This design was run with modified .lib files in place of the original ASAP7 PDK's. Gate delays, capacitances and power were changed (see the excerpt below), so these are not the results of the original ASAP7. The PDK's .lef, .gds and wire RC files are unchanged.

<file path="src/rtl/imem_boot_loader_pkg.sv">
// imem_boot_loader_pkg
// Shared constants for the instruction-memory boot loader:
//   - FSM state encoding (IDLE/LOAD/DRAIN/RUN/ERR)
//   - err_code values (ERR_NONE/ERR_LEN/ERR_TIMEOUT)
//   - default instruction memory depth in bytes
package imem_boot_loader_pkg;

    localparam int DEFAULT_DEPTH = 36;

    localparam logic [2:0] ST_IDLE  = 3'd0;
    localparam logic [2:0] ST_LOAD  = 3'd1;
    localparam logic [2:0] ST_DRAIN = 3'd2;
    localparam logic [2:0] ST_RUN   = 3'd3;
    localparam logic [2:0] ST_ERR   = 3'd4;

    localparam logic [1:0] ERR_NONE    = 2'd0;
    localparam logic [1:0] ERR_LEN     = 2'd1;
    localparam logic [1:0] ERR_TIMEOUT = 2'd2;

endpackage

</file>
<file path="src/rtl/imem_boot_loader_timeout.sv">
// imem_ld_timeout
// Saturating idle-cycle counter guarding the byte stream during a load.
// Ports:
//   clk     - rising-edge clock
//   rst_n   - synchronous active-low reset
//   clr     - zero the counter (load start or accepted byte)
//   en      - count one idle cycle
//   expired - this idle cycle is the TIMEOUT-th in a row
module imem_ld_timeout #(
    parameter int TIMEOUT = 1024,
    parameter int TW      = 11
) (
    input  logic clk,
    input  logic rst_n,
    input  logic clr,
    input  logic en,
    output logic expired
);

    localparam logic [TW-1:0] LIMIT = TW'(TIMEOUT);

    logic [TW-1:0] cnt;

    always_ff @(posedge clk) begin
        if (!rst_n) begin
            cnt <= '0;
        end else if (clr) begin
            cnt <= '0;
        end else if (en && (cnt != LIMIT)) begin
            cnt <= cnt + TW'(1);
        end
    end

    // Flags the idle cycle that brings the count to TIMEOUT, so the FSM
    // leaves LOAD on that same edge rather than one cycle later.
    assign expired = en && (cnt >= (LIMIT - TW'(1)));

endmodule

</file>
<file path="src/rtl/imem_boot_loader.sv">
// imem_boot_loader
// Loads a little-endian byte stream into the byte-addressed instruction
// memory, holding the core in stall until the load completes, then
// releasing it with a one-cycle start pulse.
// Ports:
//   clk, rst_n          - clock, synchronous active-low reset
//   ld_start, ld_len    - load request and byte count
//   ld_valid, ld_data   - byte stream input; ld_ready acknowledges
//   mem_we/waddr/wdata  - registered byte write to instruction memory
//   cpu_hold, cpu_start - core stall request and release pulse
//   busy, err, err_code - status (LOAD/DRAIN, ERR state, error reason)
//   ld_sum, ld_count    - mod-256 sum and count of accepted bytes
module imem_boot_loader
    import imem_boot_loader_pkg::*;
#(
    parameter int DEPTH   = DEFAULT_DEPTH,
    parameter int AW      = 6,
    parameter int LW      = 7,
    parameter int TIMEOUT = 1024,
    parameter int TW      = 11
) (
    input  logic          clk,
    input  logic          rst_n,
    input  logic          ld_start,
    input  logic [LW-1:0] ld_len,
    input  logic          ld_valid,
    input  logic [7:0]    ld_data,
    output logic          ld_ready,
    output logic          mem_we,
    output logic [AW-1:0] mem_waddr,
    output logic [7:0]    mem_wdata,
    output logic          cpu_hold,
    output logic          cpu_start,
    output logic          busy,
    output logic          err,
    output logic [1:0]    err_code,
    output logic [7:0]    ld_sum,
    output logic [LW-1:0] ld_count
);

    logic [2:0]    state;
    logic [LW-1:0] len_q;
    logic          accept;
    logic          last_byte;
    logic          start_zero;
    logic          start_bad;
    logic          load_go;
    logic          to_expired;

    assign ld_ready  = (state == ST_LOAD);
    assign accept    = ld_valid && ld_ready;
    assign last_byte = accept && ((ld_count + LW'(1)) == len_q);

    // Lengths must be whole words and fit the memory.
    assign start_zero = (ld_len == '0);
    assign start_bad  = (ld_len[1:0] != 2'b00) || (ld_len > LW'(DEPTH));
    assign load_go    = ld_start && !start_zero && !start_bad &&
                        ((state == ST_IDLE) || (state == ST_RUN) || (state == ST_ERR));

    assign cpu_hold = (state != ST_RUN);
    assign busy     = (state == ST_LOAD) || (state == ST_DRAIN);
    assign err      = (state == ST_ERR);

    imem_ld_timeout #(
        .TIMEOUT (TIMEOUT),
        .TW      (TW)
    ) u_timeout (
        .clk     (clk),
        .rst_n   (rst_n),
        .clr     (load_go || accept),
        .en      ((state == ST_LOAD) && !accept),
        .expired (to_expired)
    );

    always_ff @(posedge clk) begin
        if (!rst_n) begin
            state     <= ST_IDLE;
            len_q     <= '0;
            mem_we    <= 1'b0;
            mem_waddr <= '0;
            mem_wdata <= '0;
            cpu_start <= 1'b0;
            err_code  <= ERR_NONE;
            ld_sum    <= '0;
            ld_count  <= '0;
        end else begin
            mem_we    <= accept;
            cpu_start <= 1'b0;
            if (accept) begin
                mem_waddr <= ld_count[AW-1:0];
                mem_wdata <= ld_data;
                ld_count  <= ld_count + LW'(1);
                ld_sum    <= ld_sum + ld_data;
            end

            case (state)
                ST_IDLE, ST_RUN, ST_ERR: begin
                    if (ld_start) begin
                        err_code <= ERR_NONE;
                        if (start_zero) begin
                            // Already running: a zero-length request is a no-op.
                            cpu_start <= (state != ST_RUN);
                            state     <= ST_RUN;
                        end else if (start_bad) begin
                            state    <= ST_ERR;
                            err_code <= ERR_LEN;
                        end else begin
                            state    <= ST_LOAD;
                            len_q    <= ld_len;
                            ld_count <= '0;
                            ld_sum   <= '0;
                        end
                    end
                end
                ST_LOAD: begin
                    if (last_byte) begin
                        state <= ST_DRAIN;
                    end else if (to_expired) begin
                        state    <= ST_ERR;
                        err_code <= ERR_TIMEOUT;
                    end
                end
                ST_DRAIN: begin
                    state     <= ST_RUN;
                    cpu_start <= 1'b1;
                end
                default: begin
                    state <= ST_IDLE;
                end
            endcase
        end
    end

endmodule

</file>
<file path="config.mk">
export PLATFORM = asap7
export DESIGN_NAME = imem_boot_loader
export DESIGN_NICKNAME = d
export VERILOG_FILES = /design/src/rtl/imem_boot_loader_pkg.sv /design/src/rtl/imem_boot_loader_timeout.sv /design/src/rtl/imem_boot_loader.sv
export SDC_FILE = /design/constraint.sdc
export NUM_CORES = 1
export LEC_CHECK = 0
export BC_NLDM_LIB_FILES = /design/modified/asap7sc7p5t_AO_RVT_FF_nldm_211120.lib /design/modified/asap7sc7p5t_INVBUF_RVT_FF_nldm_220122.lib /design/modified/asap7sc7p5t_OA_RVT_FF_nldm_211120.lib /design/modified/asap7sc7p5t_SIMPLE_RVT_FF_nldm_211120.lib /design/modified/asap7sc7p5t_SEQ_RVT_FF_nldm_220123.lib
export CAP_MARGIN = 20
export CORE_MARGIN = 2
export CORE_UTILIZATION = 25
export CORNER = BC
export CTS_BUF_LIST = BUFx4_ASAP7_75t_R BUFx8_ASAP7_75t_R
export DETAILED_ROUTE_END_ITERATION = 6
export DONT_BUFFER_PORTS = 1
export GPL_ROUTABILITY_DRIVEN = 0
export HOLD_SLACK_MARGIN = 10.0
export PLACE_DENSITY = 0.37
export SYNTH_ARGS = -nofsm -noshare
export SYNTH_HDL_FRONTEND = slang
export SYNTH_SLANG_ARGS = --single-unit
export TNS_END_PERCENT = 1
</file>
<file path="constraint.sdc">
# times in ps, capacitances in fF
create_clock -name clk -period 635 [get_ports clk]
set_clock_uncertainty 15 [all_clocks]
set_input_delay 63.5 -clock clk [delete_from_list [all_inputs] [get_ports clk]]
set_output_delay 63.5 -clock clk [all_outputs]
set_load 0.5 [all_outputs]
</file>
<file path="asap7_excerpts/config.mk">
# Excerpt of asap7/config.mk
# The design's config.mk overrides what is set with ?=.
export DONT_USE_CELLS          = *x1p*_ASAP7* *xp*_ASAP7*
export DONT_USE_CELLS          += SDF* ICG*
export MIN_ROUTING_LAYER       ?= M2
export MIN_CLK_ROUTING_LAYER   ?= M4
export MAX_ROUTING_LAYER       ?= M7
</file>
<file path="asap7_excerpts/tech.lef">
# Excerpt of asap7/lef/asap7_tech_1x_201209.lef
LAYER M2
  TYPE ROUTING ;
  DIRECTION HORIZONTAL ;
  WIDTH 0.018 ;
  PITCH 0.045 0.036 ;
END M2
LAYER M3
  TYPE ROUTING ;
  DIRECTION VERTICAL ;
  PITCH 0.036 ;
  WIDTH 0.018 ;
END M3
LAYER M4
  TYPE ROUTING ;
  DIRECTION HORIZONTAL ;
  PITCH 0.048 ;
  WIDTH 0.024 ;
END M4
LAYER M5
  TYPE ROUTING ;
  DIRECTION VERTICAL ;
  PITCH 0.048 ;
  WIDTH 0.024 ;
END M5
LAYER M6
  TYPE ROUTING ;
  DIRECTION HORIZONTAL ;
  PITCH 0.064 ;
  WIDTH 0.032 ;
END M6
LAYER M7
  TYPE ROUTING ;
  DIRECTION VERTICAL ;
  PITCH 0.064 ;
  WIDTH 0.032 ;
  TYPE ROUTING ;
  DIRECTION VERTICAL ;
END M7
# Excerpt of asap7/lef/asap7sc7p5t_28_R_1x_220121a.lef
SITE asap7sc7p5t
  CLASS CORE ;
  SIZE 0.054 BY 0.270 ;
END asap7sc7p5t
</file>
<file path="asap7_excerpts/setRC.tcl">
# Excerpt of asap7/setRC.tcl
# kohm/um and fF/um, for estimates until the routed wires are extracted.
set_layer_rc -layer M2 -resistance 4.62311E-02 -capacitance 1.84542E-01
set_layer_rc -layer M3 -resistance 3.63251E-02 -capacitance 1.53955E-01
set_layer_rc -layer M4 -resistance 2.03083E-02 -capacitance 1.89434E-01
set_layer_rc -layer M5 -resistance 1.93005E-02 -capacitance 1.71593E-01
set_layer_rc -layer M6 -resistance 1.18619E-02 -capacitance 1.76146E-01
set_layer_rc -layer M7 -resistance 1.25311E-02 -capacitance 1.47030E-01
set_wire_rc -signal -resistance 3.23151E-02 -capacitance 1.73323E-01
set_wire_rc -clock -resistance 5.13971E-02 -capacitance 1.44549E-01
</file>
<file path="asap7_excerpts/modified/cells.lib">
/* Modified .lib (not the original ASAP7 values) */
/* An excerpt, not the whole library; the values are the modified ones that the flow read. Cells:
   for some kinds of gate, the type with the most total area after synthesis (run 1). It also covers
   part of the worst setup path after layout (run 1). Some of that path's arcs have their delay
   table, with only the index points near the path's slews and loads. Further tables are examples,
   with their first few index points only. Units and nominal conditions, the same in each file, are
   given once. Other cells, attributes and tables are omitted. */
/* /design/modified/asap7sc7p5t_AO_RVT_FF_nldm_211120.lib (modified) */
library (asap7sc7p5t_AO_RVT_FF_nldm_211120) {
  delay_model : table_lookup;
  capacitive_load_unit (1,ff);
  leakage_power_unit : "1pW";
  time_unit : "1ps";
  voltage_unit : "1V";
  input_threshold_pct_fall : 50;
  input_threshold_pct_rise : 50;
  nom_voltage : 0.77;
  output_threshold_pct_fall : 50;
  output_threshold_pct_rise : 50;
  slew_lower_threshold_pct_fall : 10;
  slew_lower_threshold_pct_rise : 10;
  slew_upper_threshold_pct_fall : 90;
  slew_upper_threshold_pct_rise : 90;
  lu_table_template (delay_template_7x7_x1) {
    variable_1 : input_net_transition;
    variable_2 : total_output_net_capacitance;
  }
  cell (AO21x1_ASAP7_75t_R) {
    area : 0.08748;
    leakage_power () {
      value : 36.9068;
    }
    pin (Y) {
      direction : output;
      function : "(A1 * A2) + (B)";
      timing () {
        related_pin : "A1";
        timing_sense : positive_unate;
        timing_type : combinational;
        cell_rise (delay_template_7x7_x1) {
          index_1 ("5, 10, 20");
          index_2 ("0.72, 1.44, 2.88");
          values ( \
            "8.61385, 10.2029, 13.0492", \
            "9.22719, 10.8188, 13.6613", \
            "10.2427, 11.8635, 14.7362" \
          );
        }
      }
    }
    pin (A1) {
      direction : input;
      capacitance : 0.663409;
    }
    pin (A2) {
      direction : input;
      capacitance : 0.678565;
    }
    pin (B) {
      direction : input;
      capacitance : 0.678875;
    }
  }
}
/* /design/modified/asap7sc7p5t_INVBUF_RVT_FF_nldm_220122.lib (modified) */
library (asap7sc7p5t_INVBUF_RVT_FF_nldm_211120) {
  lu_table_template (delay_template_7x7_x1) {
    variable_1 : input_net_transition;
    variable_2 : total_output_net_capacitance;
  }
  cell (BUFx2_ASAP7_75t_R) {
    area : 0.0729;
    leakage_power () {
      value : 33.9217;
    }
    pin (Y) {
      direction : output;
      function : "A";
      timing () {
        related_pin : "A";
        timing_sense : positive_unate;
        timing_type : combinational;
        cell_rise (delay_template_7x7_x1) {
          index_1 ("5, 10");
          index_2 ("1.44, 2.88, 5.76");
          values ( \
            "12.5763, 14.8429, 18.862", \
            "14.0875, 16.3483, 20.3698" \
          );
        }
      }
    }
    pin (A) {
      direction : input;
      capacitance : 0.779007;
    }
  }
  cell (INVx1_ASAP7_75t_R) {
    area : 0.04374;
    leakage_power () {
      value : 18.5912;
    }
    pin (Y) {
      direction : output;
      function : "!A";
      timing () {
        related_pin : "A";
        timing_sense : negative_unate;
        timing_type : combinational;
        cell_rise (delay_template_7x7_x1) {
          index_1 ("20, 40");
          index_2 ("1.44, 2.88, 5.76");
          values ( \
            "10.5147, 14.6276, 21.5469", \
            "14.0014, 19.511, 27.8538" \
          );
        }
      }
    }
    pin (A) {
      direction : input;
      capacitance : 0.676879;
    }
  }
}
/* /design/modified/asap7sc7p5t_OA_RVT_FF_nldm_211120.lib (modified) */
library (asap7sc7p5t_OA_RVT_FF_nldm_211120) {
  lu_table_template (delay_template_7x7_x1) {
    variable_1 : input_net_transition;
    variable_2 : total_output_net_capacitance;
  }
  power_lut_template (power_template_7x7_x1) {
    variable_1 : input_transition_time;
    variable_2 : total_output_net_capacitance;
  }
  cell (OA211x2_ASAP7_75t_R) {
    area : 0.11664;
    leakage_power () {
      value : 46.1454;
    }
    pin (Y) {
      direction : output;
      function : "(A1 * B * C) + (A2 * B * C)";
      timing () {
        related_pin : "A1";
        timing_sense : positive_unate;
        timing_type : combinational;
        cell_rise (delay_template_7x7_x1) {
          index_1 ("5, 10, 20");
          index_2 ("1.44, 2.88");
          values ( \
            "12.7769, 14.6807", \
            "13.7139, 15.5546", \
            "15.518, 17.4033" \
          );
        }
      }
      internal_power () {
        related_pin : "C";
        when : "(!A1 * A2 * B)";
        rise_power (power_template_7x7_x1) {
          index_1 ("5, 10, 20");
          index_2 ("1.44, 2.88, 5.76");
          values ( \
            "0.309595, 0.317688, 0.330145", \
            "0.306724, 0.314543, 0.327108", \
            "0.30316, 0.309766, 0.313619" \
          );
        }
      }
    }
    pin (A1) {
      direction : input;
      capacitance : 0.660223;
    }
    pin (A2) {
      direction : input;
      capacitance : 0.695911;
    }
    pin (B) {
      direction : input;
      capacitance : 0.533161;
    }
    pin (C) {
      direction : input;
      capacitance : 0.545658;
    }
  }
}
/* /design/modified/asap7sc7p5t_SIMPLE_RVT_FF_nldm_211120.lib (modified) */
library (asap7sc7p5t_SIMPLE_RVT_FF_nldm_250407) {
  lu_table_template (delay_template_7x7) {
    variable_1 : input_net_transition;
    variable_2 : total_output_net_capacitance;
  }
  power_lut_template (power_template_7x7) {
    variable_1 : input_transition_time;
    variable_2 : total_output_net_capacitance;
  }
  cell (AND2x2_ASAP7_75t_R) {
    area : 0.08748;
    pin (Y) {
      direction : output;
      function : "(A * B)";
      timing () {
        related_pin : "B";
        timing_sense : positive_unate;
        timing_type : combinational;
        cell_rise (delay_template_7x7) {
          index_1 ("5, 10");
          index_2 ("1.44, 2.88");
          values ( \
            "11.9331, 13.9925", \
            "13.1261, 15.1765" \
          );
        }
      }
    }
    pin (A) {
      direction : input;
      capacitance : 0.588148;
    }
    pin (B) {
      direction : input;
      capacitance : 0.600091;
    }
  }
  cell (AND3x1_ASAP7_75t_R) {
    area : 0.08748;
    cell_leakage_power : 38.0446;
    leakage_power () {
      value : 38.0446;
    }
    pin (Y) {
      direction : output;
      function : "(A * B * C)";
      timing () {
        related_pin : "A";
        timing_sense : positive_unate;
        timing_type : combinational;
        cell_rise (delay_template_7x7) {
          index_1 ("10, 20, 40");
          index_2 ("5.76, 11.52");
          values ( \
            "26.53, 39.0447", \
            "28.6267, 41.1537", \
            "31.674, 44.2532" \
          );
        }
      }
    }
    pin (A) {
      direction : input;
      capacitance : 0.679455;
    }
    pin (B) {
      direction : input;
      capacitance : 0.636945;
    }
    pin (C) {
      direction : input;
      capacitance : 0.671234;
    }
  }
  cell (MAJx2_ASAP7_75t_R) {
    area : 0.13122;
    cell_leakage_power : 59.5724;
    leakage_power () {
      value : 59.5724;
    }
    pin (Y) {
      direction : output;
      function : "(A * B) + (A * C) + (B * C)";
      timing () {
        related_pin : "A";
        timing_sense : positive_unate;
        timing_type : combinational;
        cell_rise (delay_template_7x7) {
          index_1 ("5, 10");
          index_2 ("1.44, 2.88");
          values ( \
            "10.8848, 12.5688", \
            "11.8308, 13.5122" \
          );
        }
      }
    }
    pin (A) {
      direction : input;
      capacitance : 0.653488;
    }
    pin (B) {
      direction : input;
      capacitance : 1.23819;
    }
    pin (C) {
      direction : input;
      capacitance : 1.06629;
    }
  }
  cell (NAND2x1_ASAP7_75t_R) {
    area : 0.08748;
    cell_leakage_power : 32.8603;
    leakage_power () {
      value : 32.8603;
    }
    pin (Y) {
      direction : output;
      function : "(!A) + (!B)";
      timing () {
        related_pin : "B";
        timing_sense : negative_unate;
        timing_type : combinational;
        cell_fall (delay_template_7x7) {
          index_1 ("40, 80");
          index_2 ("23.04, 46.08");
          values ( \
            "64.6572, 113.818", \
            "77.8588, 127.038" \
          );
        }
      }
    }
    pin (A) {
      direction : input;
      capacitance : 1.19767;
    }
    pin (B) {
      direction : input;
      capacitance : 1.19941;
    }
  }
  cell (NOR2x1_ASAP7_75t_R) {
    area : 0.08748;
    cell_leakage_power : 33.9459;
    leakage_power () {
      value : 33.9459;
    }
    pin (Y) {
      direction : output;
      function : "(!A * !B)";
      timing () {
        related_pin : "A";
        timing_sense : negative_unate;
        timing_type : combinational;
        cell_rise (delay_template_7x7) {
          index_1 ("5, 10, 20");
          index_2 ("0.72, 1.44, 2.88");
          values ( \
            "6.45256, 8.24906, 11.7628", \
            "7.61158, 9.46542, 12.9967", \
            "9.10477, 11.3151, 15.2389" \
          );
        }
      }
    }
    pin (A) {
      direction : input;
      capacitance : 1.26375;
    }
    pin (B) {
      direction : input;
      capacitance : 1.28086;
    }
  }
  cell (OR3x1_ASAP7_75t_R) {
    area : 0.08748;
    cell_leakage_power : 34.9472;
    leakage_power () {
      value : 34.9472;
    }
    pin (Y) {
      direction : output;
      function : "(A) + (B) + (C)";
    }
    pin (A) {
      direction : input;
      capacitance : 0.725601;
    }
    pin (B) {
      direction : input;
      capacitance : 0.680638;
    }
    pin (C) {
      direction : input;
      capacitance : 0.717357;
    }
  }
  cell (OR4x1_ASAP7_75t_R) {
    area : 0.10206;
    pin (Y) {
      direction : output;
      function : "(A) + (B) + (C) + (D)";
      timing () {
        related_pin : "C";
        timing_sense : positive_unate;
        timing_type : combinational;
        cell_fall (delay_template_7x7) {
          index_1 ("80, 160");
          index_2 ("1.44, 2.88");
          values ( \
            "42.9443, 48.4586", \
            "52.3116, 58.0554" \
          );
        }
      }
    }
    pin (A) {
      direction : input;
      capacitance : 0.729192;
    }
    pin (B) {
      direction : input;
      capacitance : 0.681146;
    }
    pin (C) {
      direction : input;
      capacitance : 0.679691;
    }
    pin (D) {
      direction : input;
      capacitance : 0.699792;
    }
  }
  cell (XNOR2x2_ASAP7_75t_R) {
    area : 0.16038;
    cell_leakage_power : 67.9206;
    leakage_power () {
      value : 67.9206;
    }
    pin (Y) {
      direction : output;
      function : "(A * B) + (!A * !B)";
      timing () {
        related_pin : "B";
        timing_sense : non_unate;
        timing_type : combinational;
        cell_rise (delay_template_7x7) {
          index_1 ("10, 20, 40, 80");
          index_2 ("1.44, 2.88, 5.76");
          values ( \
            "20.8781, 23.0535, 26.9578", \
            "23.407, 25.5811, 29.4883", \
            "26.8646, 29.041, 32.9502", \
            "31.8578, 34.0453, 37.9552" \
          );
        }
      }
      internal_power () {
        related_pin : "B";
        rise_power (power_template_7x7) {
          index_1 ("5, 10");
          index_2 ("1.44, 2.88, 5.76");
          values ( \
            "1.70408, 1.73097, 1.75379", \
            "1.6878, 1.71308, 1.7373" \
          );
        }
      }
    }
    pin (A) {
      direction : input;
      capacitance : 1.26622;
    }
    pin (B) {
      direction : input;
      capacitance : 1.18678;
    }
  }
}
/* /design/modified/asap7sc7p5t_SEQ_RVT_FF_nldm_220123.lib (modified) */
library (asap7sc7p5t_SEQ_RVT_FF_nldm_220123) {
  lu_table_template (delay_template_7x7) {
    variable_1 : input_net_transition;
    variable_2 : total_output_net_capacitance;
  }
  power_lut_template (passive_power_template_7x1) {
    variable_1 : input_transition_time;
  }
  cell (DFFHQNx1_ASAP7_75t_R) {
    area : 0.2916;
    leakage_power () {
      value : 72.335;
    }
    pin (QN) {
      direction : output;
      function : "IQN";
      timing () {
        related_pin : "CLK";
        timing_sense : non_unate;
        timing_type : rising_edge;
        cell_fall (delay_template_7x7) {
          index_1 ("20, 40");
          index_2 ("5.76, 11.52");
          values ( \
            "44.2801, 56.2626", \
            "47.4551, 59.4291" \
          );
        }
      }
    }
    pin (CLK) {
      direction : input;
      capacitance : 0.673393;
      internal_power () {
        when : "(!D * !QN)";
        fall_power (passive_power_template_7x1) {
          index_1 ("5, 10");
          values ( \
            "1.10221, 1.09331" \
          );
        }
      }
    }
    pin (D) {
      direction : input;
      capacitance : 0.801542;
    }
    ff (IQN,IQNN) {
      clocked_on : "CLK";
      next_state : "!D";
    }
  }
}
</file>
(results with the modified .lib)
# [Word level (Yosys, flattened, before mapping)]
# Cells that the tools add are included.
[totals] wordCells=79 out_inout_bits=37 regBits=54
[op_classes] magnitude_cmp=2 add_sub_neg=3 reduce_logical=25 n_bitwise=3 n_eq_ne=11 muxes=25
[ops] cell="two-way mux 8 bit" n=5
[ops] cell="two-way mux 7 bit" n=5
[ops] cell="two-way mux 3 bit" n=5
[ops] cell="adder 11 x 1 -> 11 bit (second input constant)" n=1
[ops] cell="greater-or-equal comparator 11 x 10 -> 1 bit (second input constant)" n=1
[ops] cell="!= test 11 bit (second input constant)" n=1
[ops] cell="one-hot mux 3 bit (3 select lines)" n=1
[ops] cell="adder 8 bit" n=1
[ops] cell="logical AND 1 bit" n=8
[ops] cell="AND reduction 4 bit" n=2
[ops] cell="adder 7 x 1 -> 7 bit (second input constant)" n=1
[ops] cell="equality test 7 bit" n=1
[ops] cell="greater-than comparator 7 x 6 -> 1 bit (second input constant)" n=1
[ops] cell="zero test 7 bit" n=1
[ops] cell="equality test 3 x 2 -> 1 bit (second input constant)" n=2
[ops] cell="two-way mux 2 bit" n=3
[ops] cell="logical OR 1 bit" n=5
[ops] cell="two-way mux 1 bit" n=4
[ops] cell="!= test 2 bit (second input constant)" n=2
[ops] cell="one-hot mux 2 bit (2 select lines)" n=1
[ops] cell="nonzero test 2 bit" n=2
[ops] cell="equality test 3 x 1 -> 1 bit (second input constant)" n=1
[ops] cell="equality test 3 bit (second input constant)" n=1
[ops] cell="zero test 1 bit" n=3
[ops] cell="other kinds (9)" n=11

# [Depth between registers and ports, before layout]
# Gate-level depths: netlist (run 1).
[logic_depth] word_depth=8 depth_mapped=10

# [Cells and area by module]
# A second synthesis (run 1) with hierarchy kept.
[unflattened] cells_unflattened=341 hier_area_um2=42.967
[modules_own_cells] mod="imem_boot_loader" cells_per_inst=282 instances=1 area_each_um2=34.905
[modules_own_cells] mod="imem_ld_timeout" cells_per_inst=59 instances=1 area_each_um2=8.063

# [Least setup slack after synthesis (run 1)]
# No wires, ideal clock.
[synth_path] kind="input to register" from="in ld_len[3]" to="reg u_timeout.cnt[5]" cell_stages=7 required_time_ps=607.8 arrival_time_ps=209.9 slack_ps=397.9 setup_time_ps=12.2 path_cell_list="OR4x1 NAND3x1 AO211x2 BUFx2 AND3x1 BUFx2 AND3x2"
[synth_via] elab_chain_len=7
[synth_rtl] item="start, declared" line_no="imem_boot_loader.sv:25" rtl="input logic [LW-1:0] ld_len,"
[synth_rtl] item="greater-than comparator 7 x 6 -> 1 bit or zero test 7 bit (tied branches)" line_no="imem_boot_loader.sv:56, imem_boot_loader.sv:55"
[synth_rtl] item="logical OR 1 bit or zero test 1 bit (tied branches)" line_no="imem_boot_loader.sv:56, imem_boot_loader.sv:57"
[synth_rtl] item="zero test 1 bit or logical AND 1 bit (tied branches)" line_no="imem_boot_loader.sv:57" rtl="assign load_go = ld_start && !start_zero && !start_bad &&"
[synth_rtl] item="logical AND 1 bit (*) (2 in a row)" line_no="imem_boot_loader.sv:57"
[synth_rtl] item="logical OR 1 bit (*)" line_no="imem_boot_loader.sv:70" rtl=".clr (load_go || accept),"
[synth_rtl] item="OR reduction 2 bit (no line) (*)"
[synth_rtl] item="end signal, assigned" line_no="imem_boot_loader_timeout.sv:30" rtl="cnt <= cnt + TW'(1);"
[synth_rtl] item="end, declared" line_no="imem_boot_loader_timeout.sv:22" rtl="logic [TW-1:0] cnt;"
# Mark *: on every way between the ends. The rest lies on a longest branch, timed or not.
# A chain may end at the register's enable or synchronous reset.

# [Worst setup path after layout (run 1)]
[layout_path] from="reg state[0]" to="reg ld_count[6]"
[layout_via] elab_chain_len=7
[layout_rtl] item="start, declared" line_no="imem_boot_loader.sv:41" rtl="logic [2:0] state;"
[layout_rtl] item="start signal, assigned" line_no="imem_boot_loader.sv:77" rtl="state <= ST_IDLE;"
[layout_rtl] item="start signal, assigned" line_no="imem_boot_loader.sv:103" rtl="state <= ST_RUN;"
[layout_rtl] item="start signal, assigned" line_no="imem_boot_loader.sv:105" rtl="state <= ST_ERR;"
[layout_rtl] item="equality test 3 x 1 -> 1 bit (*)" line_no="imem_boot_loader.sv:50" rtl="assign ld_ready = (state == ST_LOAD);"
[layout_rtl] item="named net ld_ready" line_no="imem_boot_loader.sv:28" rtl="output logic ld_ready,"
[layout_rtl] item="logical AND 1 bit (*)" line_no="imem_boot_loader.sv:51" rtl="assign accept = ld_valid && ld_ready;"
[layout_rtl] item="two-way mux 7 bit (*)" line_no="imem_boot_loader.sv:89" rtl="if (accept) begin"
[layout_rtl] item="two-way mux 7 bit" line_no="imem_boot_loader.sv:104" rtl="end else if (start_bad) begin"
[layout_rtl] item="two-way mux 7 bit" line_no="imem_boot_loader.sv:100" rtl="if (start_zero) begin"
[layout_rtl] item="two-way mux 7 bit" line_no="imem_boot_loader.sv:98" rtl="if (ld_start) begin"
[layout_rtl] item="two-way mux 7 bit (*)" line_no="imem_boot_loader.sv:96" rtl="case (state)"
[layout_rtl] item="end signal, assigned" line_no="imem_boot_loader.sv:92" rtl="ld_count <= ld_count + LW'(1);"
[layout_rtl] item="end, declared" line_no="imem_boot_loader.sv:38" rtl="output logic [LW-1:0] ld_count"
# The timed path passes the listed nets; every way through them passes the cells marked *.

# [Cells and area after synthesis (run 1), for the excerpt's cell types]
[synth_cells_by_type] lib_cell="DFFHQNx1" n=54 total_area_um2=15.746
[synth_cells_by_type] lib_cell="OA211x2" n=24 total_area_um2=2.799
[synth_cells_by_type] lib_cell="XNOR2x2" n=16 total_area_um2=2.566
[synth_cells_by_type] lib_cell="NAND2x1" n=24 total_area_um2=2.100
[synth_cells_by_type] lib_cell="INVx1" n=47 total_area_um2=2.056
[synth_cells_by_type] lib_cell="AND3x1" n=22 total_area_um2=1.925
[synth_cells_by_type] lib_cell="OR3x1" n=17 total_area_um2=1.487
[synth_cells_by_type] lib_cell="AND2x2" n=15 total_area_um2=1.312
[synth_cells_by_type] lib_cell="AO21x1" n=14 total_area_um2=1.225
[synth_cells_by_type] lib_cell="BUFx2" n=12 total_area_um2=0.875
[synth_cells_by_type] lib_cell="MAJx2" n=6 total_area_um2=0.787
[synth_cells_by_type] lib_cell="NOR2x1" n=7 total_area_um2=0.612
[synth_cells_by_type] lib_cell="OR4x1" n=6 total_area_um2=0.612
[synth_cells_by_type] lib_cell="types not in the excerpt (23)" n=67 total_area_um2=8.238
[synth_cells_by_type] lib_cell="all cells" n=331 total_area_um2=42.340

# [Cell delays on the worst setup path of the routed design (run 1)]
# With extracted wires. A load is pins plus wire; the timer also models wire resistance, so a delay can differ from the table's value at that load.
[layout_launch] kind="register to register" launch_clk_at_ps=47.7
[layout_path_arcs] lib_cell="DFFHQNx1" pins="CLK to QN" edge_in_out="rise to fall" wire_delay_in_ps=0.0 input_transition_ps=26.2 fanout=8 load_cap_fF=7.03 cell_delay_ps=47.6 t_out_ps=95.3
[layout_path_arcs] lib_cell="INVx1" pins="A to Y" edge_in_out="fall to rise" wire_delay_in_ps=0.6 input_transition_ps=37.4 fanout=3 load_cap_fF=2.46 cell_delay_ps=17.2 t_out_ps=113.2
[layout_path_arcs] lib_cell="AND3x1" pins="A to Y" edge_in_out="rise to rise" wire_delay_in_ps=0.1 input_transition_ps=21.7 fanout=11 load_cap_fF=10.26 cell_delay_ps=38.2 t_out_ps=151.4
[layout_path_arcs] lib_cell="NAND2x1" pins="B to Y" edge_in_out="rise to fall" wire_delay_in_ps=0.8 input_transition_ps=55.4 fanout=25 load_cap_fF=26.34 cell_delay_ps=74.0 t_out_ps=226.2
[layout_path_arcs] lib_cell="OR4x1" pins="C to Y" edge_in_out="fall to fall" wire_delay_in_ps=6.1 input_transition_ps=140.6 fanout=2 load_cap_fF=1.89 cell_delay_ps=51.8 t_out_ps=284.0
[layout_path_arcs] lib_cell="XNOR2x2" pins="B to Y" edge_in_out="fall to rise" wire_delay_in_ps=0.1 input_transition_ps=20.5 fanout=1 load_cap_fF=0.62 cell_delay_ps=22.3 t_out_ps=306.4
[layout_path_arcs] lib_cell="AND2x2" pins="B to Y" edge_in_out="rise to rise" wire_delay_in_ps=0.0 input_transition_ps=6.3 fanout=1 load_cap_fF=0.98 cell_delay_ps=11.6 t_out_ps=318.0
[layout_capture] arrival_time_ps=318.1 required_time_ps=661.5 slack_ps=343.4

(results with the modified .lib)
==> results of run 1 <==
area by class of cell:
cell class / instances / area [µm²] / area share
Sequential cell: 54 / 15.7 / 0.343
Tap cell: 94 / 2.74 / 0.0597
Timing Repair Buffer: 19 / 1.39 / 0.0302
Clock inverter: 3 / 0.175 / 0.00381
Multi-Input combinational cell: 212 / 23.2 / 0.504
Inverter: 49 / 2.20 / 0.0479
Clock buffer: 5 / 0.510 / 0.0111
Yosys cell counts (4+ instances only):
master,instances,area share
AND3x1,22,0.045
AND4x1,4,0.0096
BUFx3,4,0.0083
MAJx2,6,0.019
XOR2x2,4,0.015
AO21x1,14,0.029
OR3x1,17,0.035
DFFHQNx1,54,0.37
OAI21x1,10,0.028
AOI21x1,4,0.011
INVx1,47,0.049
OA211x2,24,0.066
AND2x2,15,0.031
NAND2x1,24,0.050
NOR2x1,7,0.014
XNOR2x2,16,0.061
OR2x2,10,0.021
OA21x2,4,0.0096
OR4x1,6,0.014
BUFx2,12,0.021
repair_timing:
action                     CTS  global route
setup endpoints to repair    0             0
gates resized for setup      0             0
hold endpoints to repair    15             0
hold buffers                19             0
worst max-delay path: stages, from the launching register on:
cell      delay (ps)
DFFHQNx1          48
INVx1             17
AND3x1            38
NAND2x1           74
OR4x1             52
XNOR2x2           22
AND2x2            12
kinds of logic after synthesis:
family	synth area share
xor gates and xnor gates	0.0799
buffers and inverters	0.0809
DFF	0.372
and+or+nand+nor	0.244
adders and majority gates	0.0282
AOI/OAI and AO/OA	0.195
how the worst max path moves through the flow:
stage                     cells after the start  startpoint               end
after CTS                                     6    state[0]       ld_count[6]
after detailed placement                      6    state[0]       ld_count[6]
after global placement                        6    state[0]       ld_count[6]
after floorplan                               7   ld_len[3]  u_timeout.cnt[5]
final                                         6    state[0]       ld_count[6]
after global routing                          6    state[0]       ld_count[6]
power groups by stage:
stage               registers, mW  clock network (mW)  logic, mW
global placement            0.204                   0     0.0181
finish                      0.196              0.0866     0.0214
global route                0.197              0.0929     0.0225
floorplan                   0.204                   0     0.0187
CTS                         0.196              0.0888     0.0217
detailed placement          0.204                   0     0.0180
registers in the layout, summed over array words and instances (netlist names), 2 cells and up:
name,cells
mem_wdata,8
ld_sum,8
len_q,7
mem_waddr,6
u_timeout.cnt,11
ld_count,7
state,3
err_code,2
routing by layer:
layer,share of wire,track usage,up-vias,wire [µm]
M7,0,0,-,0
M6,0,0,0,0
M5,0.048,0.0151,0,49
M4,0.092,0.0222,33,94
M3,0.43,0.0753,128,441
M2,0.43,0.0968,1613,435
M1,-,-,1134,-
metrics by stage:
| step | instances | instance area (µm²) |
|---|---|---|
| 2_1_floorplan | 331 | 42.3 |
| 3_3_place_gp | 409 | 43.9 |
| 6_report | 436 | 45.9 |
| 4_1_cts | 436 | 45.9 |
| 3_5_place_dp | 409 | 43.9 |
| 5_1_grt | 436 | 45.9 |
==> results.ini, run 1 <==
[worst_hold_path]
min_path_cells = 2
min_path_type = input port to flop
min_from = ld_valid
holdPathEnd = mem_wdata[2]

[sta]
rsz0062_at_grt = no
setup_tns_ps = 0
hold_viol_final = 0
fin_crit_sh = 0.459
setup_slack_ps = 343
max-slew-margin-rel = 0.429
final-setup-viol-count = 0
worst_pin_slew_ps = 183
layout_min_cycle_time_ps = 292
final_max_slew_viol_count = 0
hold_slack_ps = 13.8
fmax_ghz = 3.43

[drt]
finalWirelength_mm = 1.02
wl_per_cell_um = 2.34
via_count = 2908
ant_nets = 0
initialDrtViolationCount = 67
drt-pass1-iter-count = 3
via_per_inst = 6.67
remaining_drc_errors = 0

[pwr]
p_switching_mw = 0.0626
power_frac_comb = 0.070
clkPwrFrac = 0.285
p_seq_frac = 0.645
power.density_mw_per_mm2 = 6630
p_int_mw = 0.242
p_sw_frac = 0.206
peakVddDrop_uv = 1540
total_power_mw = 0.304
power.leakage_nw = 14.1

[yosys]
yosysWarnings = 1
syn-cell-area_um2 = 42.3
ys_seq_area_frac = 0.372
ys_ff_latch = 54
syn_avg_cell_area_um2 = 0.128
synth_nets = 352
synth_ff_type = DFFHQNx1
synthDistinctLibCells = 36
synthArstFlopShare = 0
syn_inst = 331

[setup_path]
r2r_end = ld_count[6]
crit_required_ps = 662
arrival_ps = 318
reg2reg_from = state[0]
rrSetupSlack_ps = 343
path_class = flop to flop
start_kind = flop
crit_path_end_kind = flop
ff2ff_path_depth = 6
crit_fanout = 25

[clocking]
cts_root_buf = BUFx4
path_clk_slew_ps = 26
htreeDepth = 2
postCtsSetupBuffers = 0
clk_path_buf_depth = 2
numCtsBuffers = 5
clock-sinks = 54
clk_latency_ps = 48
cts_tree = built

[finish]
diodes = 0
drive_above_1_share = 0.327
nets = 362
layout_commonest_cell = DFFHQNx1
fillers = 737
fin_util = 0.279
syn2layout_area_growth_pct = 8.47
mostFrequentLayoutCells = 54 x DFFHQNx1, 48 x INVx1, 24 x NAND2x1, 24 x OA211x2, 22 x AND3x1

[die]
core_area_um2 = 164
io_pins = 56
initial_utilization = 0.257
die_width_um = 17.0
die_y_um = 17.0
rows = 47
die_area_um2 = 289

[global_route]
track_usage = 0.0426
grt_overflow_total = 0
grt_max_degree = 30
grt_pass1_vias = 2620
grt_pass1_wl_mm = 1.51

[placement]
post-dp-hpwl_um = 719
io_buffers = 0
dp_slack_ps = 346

[run_status]
status = finished, final reports clean

[job]
maxCapViolCount = 0

Note: power is estimated with default switching activity, not from simulation.
==> run 2, diff against run 1 <==
- clock period: 635 -> 300 ps (I/O delays scaled with it)
(results with the modified .lib)
==> run 2 against run 1 <==
Worst hold slack improved by 0.30 ps; setup slack lost 290 ps; critical endpoint is now ld_sum[6]; critical path depth is 1 higher; wire length up 1.9%; sequential share of layout area fell by 2.5 points; final area grew 8.0%; clock power is 120% higher; register-to-register slack worse by 290 ps; highest routed layer unchanged; sequential power rose by 110%; utilization is 2.2 points higher; combinational power grew to 3.2 times the previous value.
==> results.ini, run 2 (synthesis results as in run 1) <==
[pwr]
power.density_mw_per_mm2 = 13600  ; +110%
power_frac_comb = 0.101  ; +0.031
p_sw_frac = 0.216  ; +0.0105
clkPwrFrac = 0.282  ; -0.003
p_seq_frac = 0.616  ; -0.029
p_int_mw = 0.528  ; +120%
peakVddDrop_uv = 3050  ; +98%
power.leakage_nw = 15.2  ; +7.7%
p_switching_mw = 0.146  ; +130%

[setup_path]
cp_slowest_stage_delay_ps = 48  ; -26 ps
crit_chain = INVx1 > AND3x1 > NAND2x1 > BUFx3 > AOI211x1 > OR3x1 > AND3x1
path_common_cell = AND3x1
crit_path_end_kind = flop
crit_required_ps = 326  ; -335 ps
r2r_end = ld_sum[6]
reg2reg_from = state[0]
path_class = flop to flop
slowest_stage = DFFHQNx1
rrSetupSlack_ps = 49  ; -295 ps
ff2ff_path_depth = 7  ; +1
arrival_ps = 277  ; -41 ps
start_kind = flop
crit_fanout = 17  ; -32%

[worst_hold_path]
min_path_type = input port to flop
min_from = ld_data[4]
holdPathEnd = mem_wdata[4]
min_path_cells = 4  ; +2

[die]
die_area_um2 = 289  ; unchanged
core_area_um2 = 164  ; unchanged
die_width_um = 17.0  ; unchanged
initial_utilization = 0.257  ; unchanged
rows = 47  ; unchanged
die_y_um = 17.0  ; unchanged
io_pins = 56  ; unchanged

[finish]
fin_area_um2 = 49.6  ; +8.0%
mostFrequentLayoutCells = 66 x BUFx2, 54 x DFFHQNx1, 47 x INVx1
fin_cells = 485  ; +11%
drive_above_1_share = 0.414  ; +0.0868
nets = 411  ; +14%
syn2layout_area_growth_pct = 17.1
biggestRegsByFlops = u_timeout.cnt: 11 flops, ld_sum: 8 flops, mem_wdata: 8 flops
diodes = 0  ; unchanged
layout_commonest_cell = BUFx2
largest_register_ffs = 11  ; unchanged
largest_register = u_timeout.cnt

[global_route]
grt_max_degree = 30  ; unchanged
track_usage = 0.0434  ; +0.000737
grt_overflow_total = 0  ; unchanged
grt_pass1_wl_mm = 1.57  ; +3.4%
grt_pass1_vias = 2861  ; +9.2%

[job]
maxCapViolCount = 0  ; unchanged

[clocking]
cts_tree = built
clk_path_buf_depth = 2  ; unchanged
numCtsBuffers = 5  ; unchanged
clk_latency_ps = 48  ; about the same
clock-sinks = 54  ; unchanged
hold_buffers = 65  ; +46
htreeDepth = 2  ; unchanged
path_clk_slew_ps = 26  ; about the same
postCtsSetupBuffers = 0  ; unchanged
cts_root_buf = BUFx4
cts_resized = 0  ; unchanged

[sta]
layout_min_cycle_time_ps = 251  ; -40.2 ps
fmax_ghz = 3.98  ; +16%
setup_slack_ps = 48.7  ; -295 ps
hold_viol_final = 0  ; unchanged
final-setup-viol-count = 0  ; unchanged
fin_crit_sh = 0.838  ; +0.379
final_max_slew_viol_count = 0  ; unchanged
worst_pin_slew_ps = 88.3  ; -94.5 ps
max-slew-margin-rel = 0.724  ; +0.295
setup_tns_ps = 0  ; unchanged
hold_slack_ps = 14.1  ; +0.305 ps
rsz0062_at_grt = no

[placement]
post-dp-hpwl_um = 729  ; +1.3%
io_buffers = 0  ; unchanged
dp_slack_ps = 47.8  ; -298 ps
dpl-instance-area_um2 = 44.0  ; +0.40%
dpl.cell_count = 411  ; +0.49%

[drt]
via_per_inst = 6.34  ; -4.9%
finalWirelength_mm = 1.04  ; +1.9%
via_count = 3075  ; +5.7%
drt-pass1-iter-count = 2  ; -1
initialDrtViolationCount = 43  ; -36%
remaining_drc_errors = 0  ; unchanged
ant_nets = 0  ; unchanged
wl_per_cell_um = 2.14  ; -8.4%

[run_status]
status = finished, final reports clean

## run 2: cell count changes in the layout (fill, tap and decap cells not counted)
cell / delta
BUFx2: +47
INVx1: -1
BUFx3: +2
INVx4: +2
INVx3: -1
## run 2: worst max-delay path by stage
stage	from	to	slack [ps]	cells after the start
after detailed placement	state[0]	ld_sum[6]	48	7
after global routing	state[0]	ld_sum[6]	39	7
final	state[0]	ld_sum[6]	49	7
after CTS	state[0]	ld_sum[6]	48	7
after floorplan	state[1]	u_timeout.cnt[6]	77	6
after global placement	state[0]	ld_sum[6]	50	7
## run 2: metal layers
| layer | track usage | wire (µm) | vias up |
|---|---|---|---|
| M1 | - | - | 1232 |
| M2 | 0.0951 | 432 | 1677 |
| M4 | 0.0230 | 99 | 34 |
| M5 | 0.0153 | 53 | 0 |
| M7 | 0 | 0 | - |
| M3 | 0.0792 | 454 | 132 |
| M6 | 0 | 0 | 0 |
## run 2: final cells by class
cell class | instances | area (µm²)
fill | 786 | 115
multi-input combinational | 212 | 23.2
sequential | 54 | 15.7
timing repair buffer | 68 | 4.99
tap | 94 | 2.74
inverter | 49 | 2.20
clock buffer | 5 | 0.510
clock inverter | 3 | 0.233
## run 2: worst max-delay path, delay by kind of cell, from the launching register on
| family | cells | cell delay, ps |
|---|---|---|
| buf+inv | 2 | 54 |
| simple gates | 4 | 108 |
| flops | 1 | 48 |
| compound gates | 1 | 16 |
## run 2: stage by stage
step / utilization / power [mW]
2_1_floorplan: - / 0.471
3_3_place_gp: 0.268 / 0.471
3_5_place_dp: 0.268 / 0.470
4_1_cts: 0.301 / 0.679
5_1_grt: 0.302 / 0.691
6_report: 0.302 / 0.674
## run 2: power by group through the flow
stage | sequential [mW] | clock, mW | combinational, mW
3_5_place_dp | 0.432 | 0 | 0.0383
4_1_cts | 0.416 | 0.195 | 0.0685
6_report | 0.416 | 0.190 | 0.0683
2_1_floorplan | 0.432 | 0 | 0.0397
5_1_grt | 0.416 | 0.203 | 0.0718
3_3_place_gp | 0.432 | 0 | 0.0384
==> run 3, diff against run 2 <==
- ABC_AREA: default -> 1
- PLACE_DENSITY: 0.37 -> 0.38
- clock period: 300 -> 200 ps (I/O delays scaled with it)
(results with the modified .lib)
==> run 3 against run 2 <==
Register-to-register slack worse by 40 ps; utilization up 2.5 points; critical path depth up 4; total power up 86%; non-clock buffer count up 45; maximum frequency up 31%; combinational power rose to 4.2 times the previous value; global-route usage about the same; critical path type unchanged; largest cell class unchanged; largest power group unchanged.
==> results.ini, run 3 <==
[run_status]
status = finished, final reports clean

[setup_path]
arrival_ps = 218  ; -59 ps
cp_slowest_stage_delay_ps = 31  ; -17 ps
ff2ff_path_depth = 11  ; +4
crit_required_ps = 227  ; -99 ps
path_class = flop to flop
path_common_cell = INVx1
crit_path_end_kind = flop
slowest_stage = DFFHQNx1
crit_chain = INVx1 > NAND2x1 > FAx1 > FAx1 > INVx1 > AND3x1 > INVx1 > AOI21x1 > OAI22x1 > XOR2x2 > OA21x2
crit_fanout = 3  ; -14
start_kind = flop

[yosys]
synthArstFlopShare = 0  ; unchanged
yosysMostFrequentCell = INVx1
syn_avg_cell_area_um2 = 0.122  ; -4.5%
ys_seq_area_frac = 0.358  ; -0.0137
yosys.area.top_type = DFFHQNx1
yosysWarnings = 1  ; unchanged
syn_inst = 360  ; +8.8%
synth_common_cells = 64 x INVx1, 54 x DFFHQNx1, 36 x NOR2x1
synth_nets = 381  ; +8.2%
ys_ff_latch = 54  ; unchanged
synthDistinctLibCells = 35  ; -2.8%
yosys-top-cells-area = DFFHQNx1 36%, OA21x2 8.1%, NOR2x1 7.2%
synth_top_cell_area_share = 0.358  ; -0.0137
synth_ff_type = DFFHQNx1
syn-cell-area_um2 = 44.0  ; +3.8%

[clocking]
htreeDepth = 2  ; unchanged
clock-sinks = 54  ; unchanged
path_clk_slew_ps = 29  ; +4 ps
cts_tree = built
cts_root_buf = BUFx4
numCtsBuffers = 5  ; unchanged
clk_path_buf_depth = 2  ; unchanged
clk_latency_ps = 50  ; +2 ps

[global_route]
grt_overflow_total = 0  ; unchanged
grt_pass1_wl_mm = 1.66  ; +6.1%
grt_max_degree = 21  ; -30%
grt_pass1_vias = 3221  ; +13%
track_usage = 0.0438  ; +0.000462

[finish]
mostFrequentLayoutCells = 93 x BUFx2, 64 x INVx1, 53 x DFFHQNx1
multi_input_comb_area_um2 = 24.0  ; +3.7%
regArea_um2 = 15.8  ; about the same
largest_register = u_timeout.cnt
diodes = 0  ; unchanged
fillers = 835  ; +6.2%
biggestRegsByFlops = u_timeout.cnt: 11 flops, ld_sum: 8 flops, mem_wdata: 8 flops
syn2layout_area_growth_pct = 26.9
layout_commonest_cell = BUFx2
largest_register_ffs = 11  ; unchanged
drive_above_1_share = 0.448  ; +0.0337
nets = 491  ; +19%

[drt]
dr_wl_m3_um = 476  ; +4.8%
finalWirelength_mm = 1.08  ; +3.8%
via_count = 3328  ; +8.2%
drt-pass1-iter-count = 3  ; +1
initialDrtViolationCount = 50  ; +16%
wl_m2_um = 464  ; +7.4%
wl_m4_um = 97  ; -2.0%
remaining_drc_errors = 0  ; unchanged
wl_per_cell_um = 1.90  ; -11%
ant_nets = 0  ; unchanged
via_per_inst = 5.87  ; -7.4%

[placement]
post-dp-hpwl_um = 781  ; +7.1%
io_buffers = 0  ; unchanged
dp_slack_ps = 8.81  ; -39.0 ps

[die]
core_area_um2 = 171  ; +3.8%
rows = 48  ; +2.1%
die_width_um = 17.3  ; +1.5%
die_y_um = 17.3  ; +1.5%
io_pins = 56  ; unchanged
initial_utilization = 0.257  ; about the same
die_area_um2 = 298  ; +2.9%

[pwr]
power.leakage_nw = 17.2  ; +13%
p_sw_frac = 0.253  ; +0.0365
peakVddDrop_uv = 4840  ; +59%
power.density_mw_per_mm2 = 22500  ; +65%
p_seq_frac = 0.529  ; -0.087
p_switching_mw = 0.317  ; +120%
clkPwrFrac = 0.242  ; -0.040
power_frac_comb = 0.229  ; +0.128
p_int_mw = 0.937  ; +77%

[sta]
final-setup-viol-count = 0  ; unchanged
layout_min_cycle_time_ps = 191  ; -60.0 ps
max-slew-margin-rel = 0.841  ; +0.117
rsz0062_at_grt = no
fin_crit_sh = 0.957  ; +0.119
fmax_ghz = 5.23  ; +31%
worst_pin_slew_ps = 50.9  ; -37.4 ps
hold_viol_final = 0  ; unchanged
setup_tns_ps = 0  ; unchanged
setup_slack_ps = 8.63  ; -40.0 ps
final_max_slew_viol_count = 0  ; unchanged

[job]
maxCapViolCount = 0  ; unchanged

[worst_hold_path]
min_path_type = input port to flop
min_path_cells = 6  ; +2

run 3: cell count changes after synthesis, moves of 8 or more:
cell / change
OR2x2: -9
AOI21x1: +8
NOR2x1: +29
XNOR2x2: -13
NAND2x1: -20
OR3x1: -17
OA211x2: -18
OA21x2: +31
INVx2: +8
AO22x1: +10
INVx1: +17
run 3: final timing paths:
kind | startpoint | slack (ps) | end
setup / recovery | ld_sum[0] | 9 | ld_sum[7]
hold / removal | ld_data[1] | 13 | mem_wdata[1]
setup reg to reg | ld_sum[0] | 9 | ld_sum[7]
hold reg to reg | u_timeout.cnt[3] | 16 | u_timeout.cnt[3]
run 3: what timing repair did:
action / CTS / global route
endpoints found under the hold margin: 54 / 0
endpoints found under the setup margin: 0 / 2
setup buffers: 0 / 0
resized for setup: 0 / 1
hold buffers: 93 / 0
run 3: worst max-delay path: cells and delay by family (launching register included):
family | cells | cell delay [ps]
AO/OA/AOI/OAI | 3 | 29
XOR/XNOR | 1 | 23
adder cells (fa/ha/maj) | 2 | 29
buffers and inverters | 3 | 30
flip-flops | 1 | 31
AND/OR/NAND/NOR | 2 | 28
run 3: per-layer routing:
layer / part of all wire / vias to the layer above / GRT usage
M1: - / 1389 / -
M4: 0.090 / 33 / 0.0212
M3: 0.44 / 122 / 0.0821
M6: 0 / 2 / 0
M5: 0.037 / 2 / 0.0147
M2: 0.43 / 1780 / 0.0964
M7: 0 / - / 0
run 3: power by group through the flow:
| stage | clock, mW | combinational [mW] | sequential (mW) |
|---|---|---|---|
| CTS | 0.310 | 0.290 | 0.663 |
| global placement | 0 | 0.222 | 0.688 |
| global route | 0.321 | 0.300 | 0.664 |
| detailed placement | 0 | 0.221 | 0.688 |
| floorplan | 0 | 0.190 | 0.688 |
| finish | 0.303 | 0.287 | 0.663 |
run 3: cell type report:
cell class,count,area share
Multi-Input combinational cell,222,0.431
Clock inverter,3,0.00915
Timing Repair Buffer,113,0.157
Inverter,74,0.0609
Tap cell,96,0.0502
Clock buffer,5,0.00915
Sequential cell,54,0.283
run 3: metrics by stage:
step	util	hold WS [ps]	total power, mW	instances	cell area [µm²]
5_1_grt	0.327	12.2	1.29	567	55.8
3_5_place_dp	0.281	6.57	0.909	466	48.0
4_1_cts	0.327	12.9	1.26	567	55.8
2_1_floorplan	-	6.11	0.878	360	44.0
6_report	0.327	13.3	1.25	567	55.8
3_3_place_gp	0.281	6.50	0.910	466	48.0
run 3: logic make-up (layout without fill, tap and decap cells):
group	count (synthesis)	after routing	share of synthesized area
xor+xnor	14	14	0.0517
compound gates	108	108	0.275
buf+inv	84	195	0.0952
fa+ha+maj	2	2	0.00929
simple gates	98	98	0.211
flops	54	54	0.358
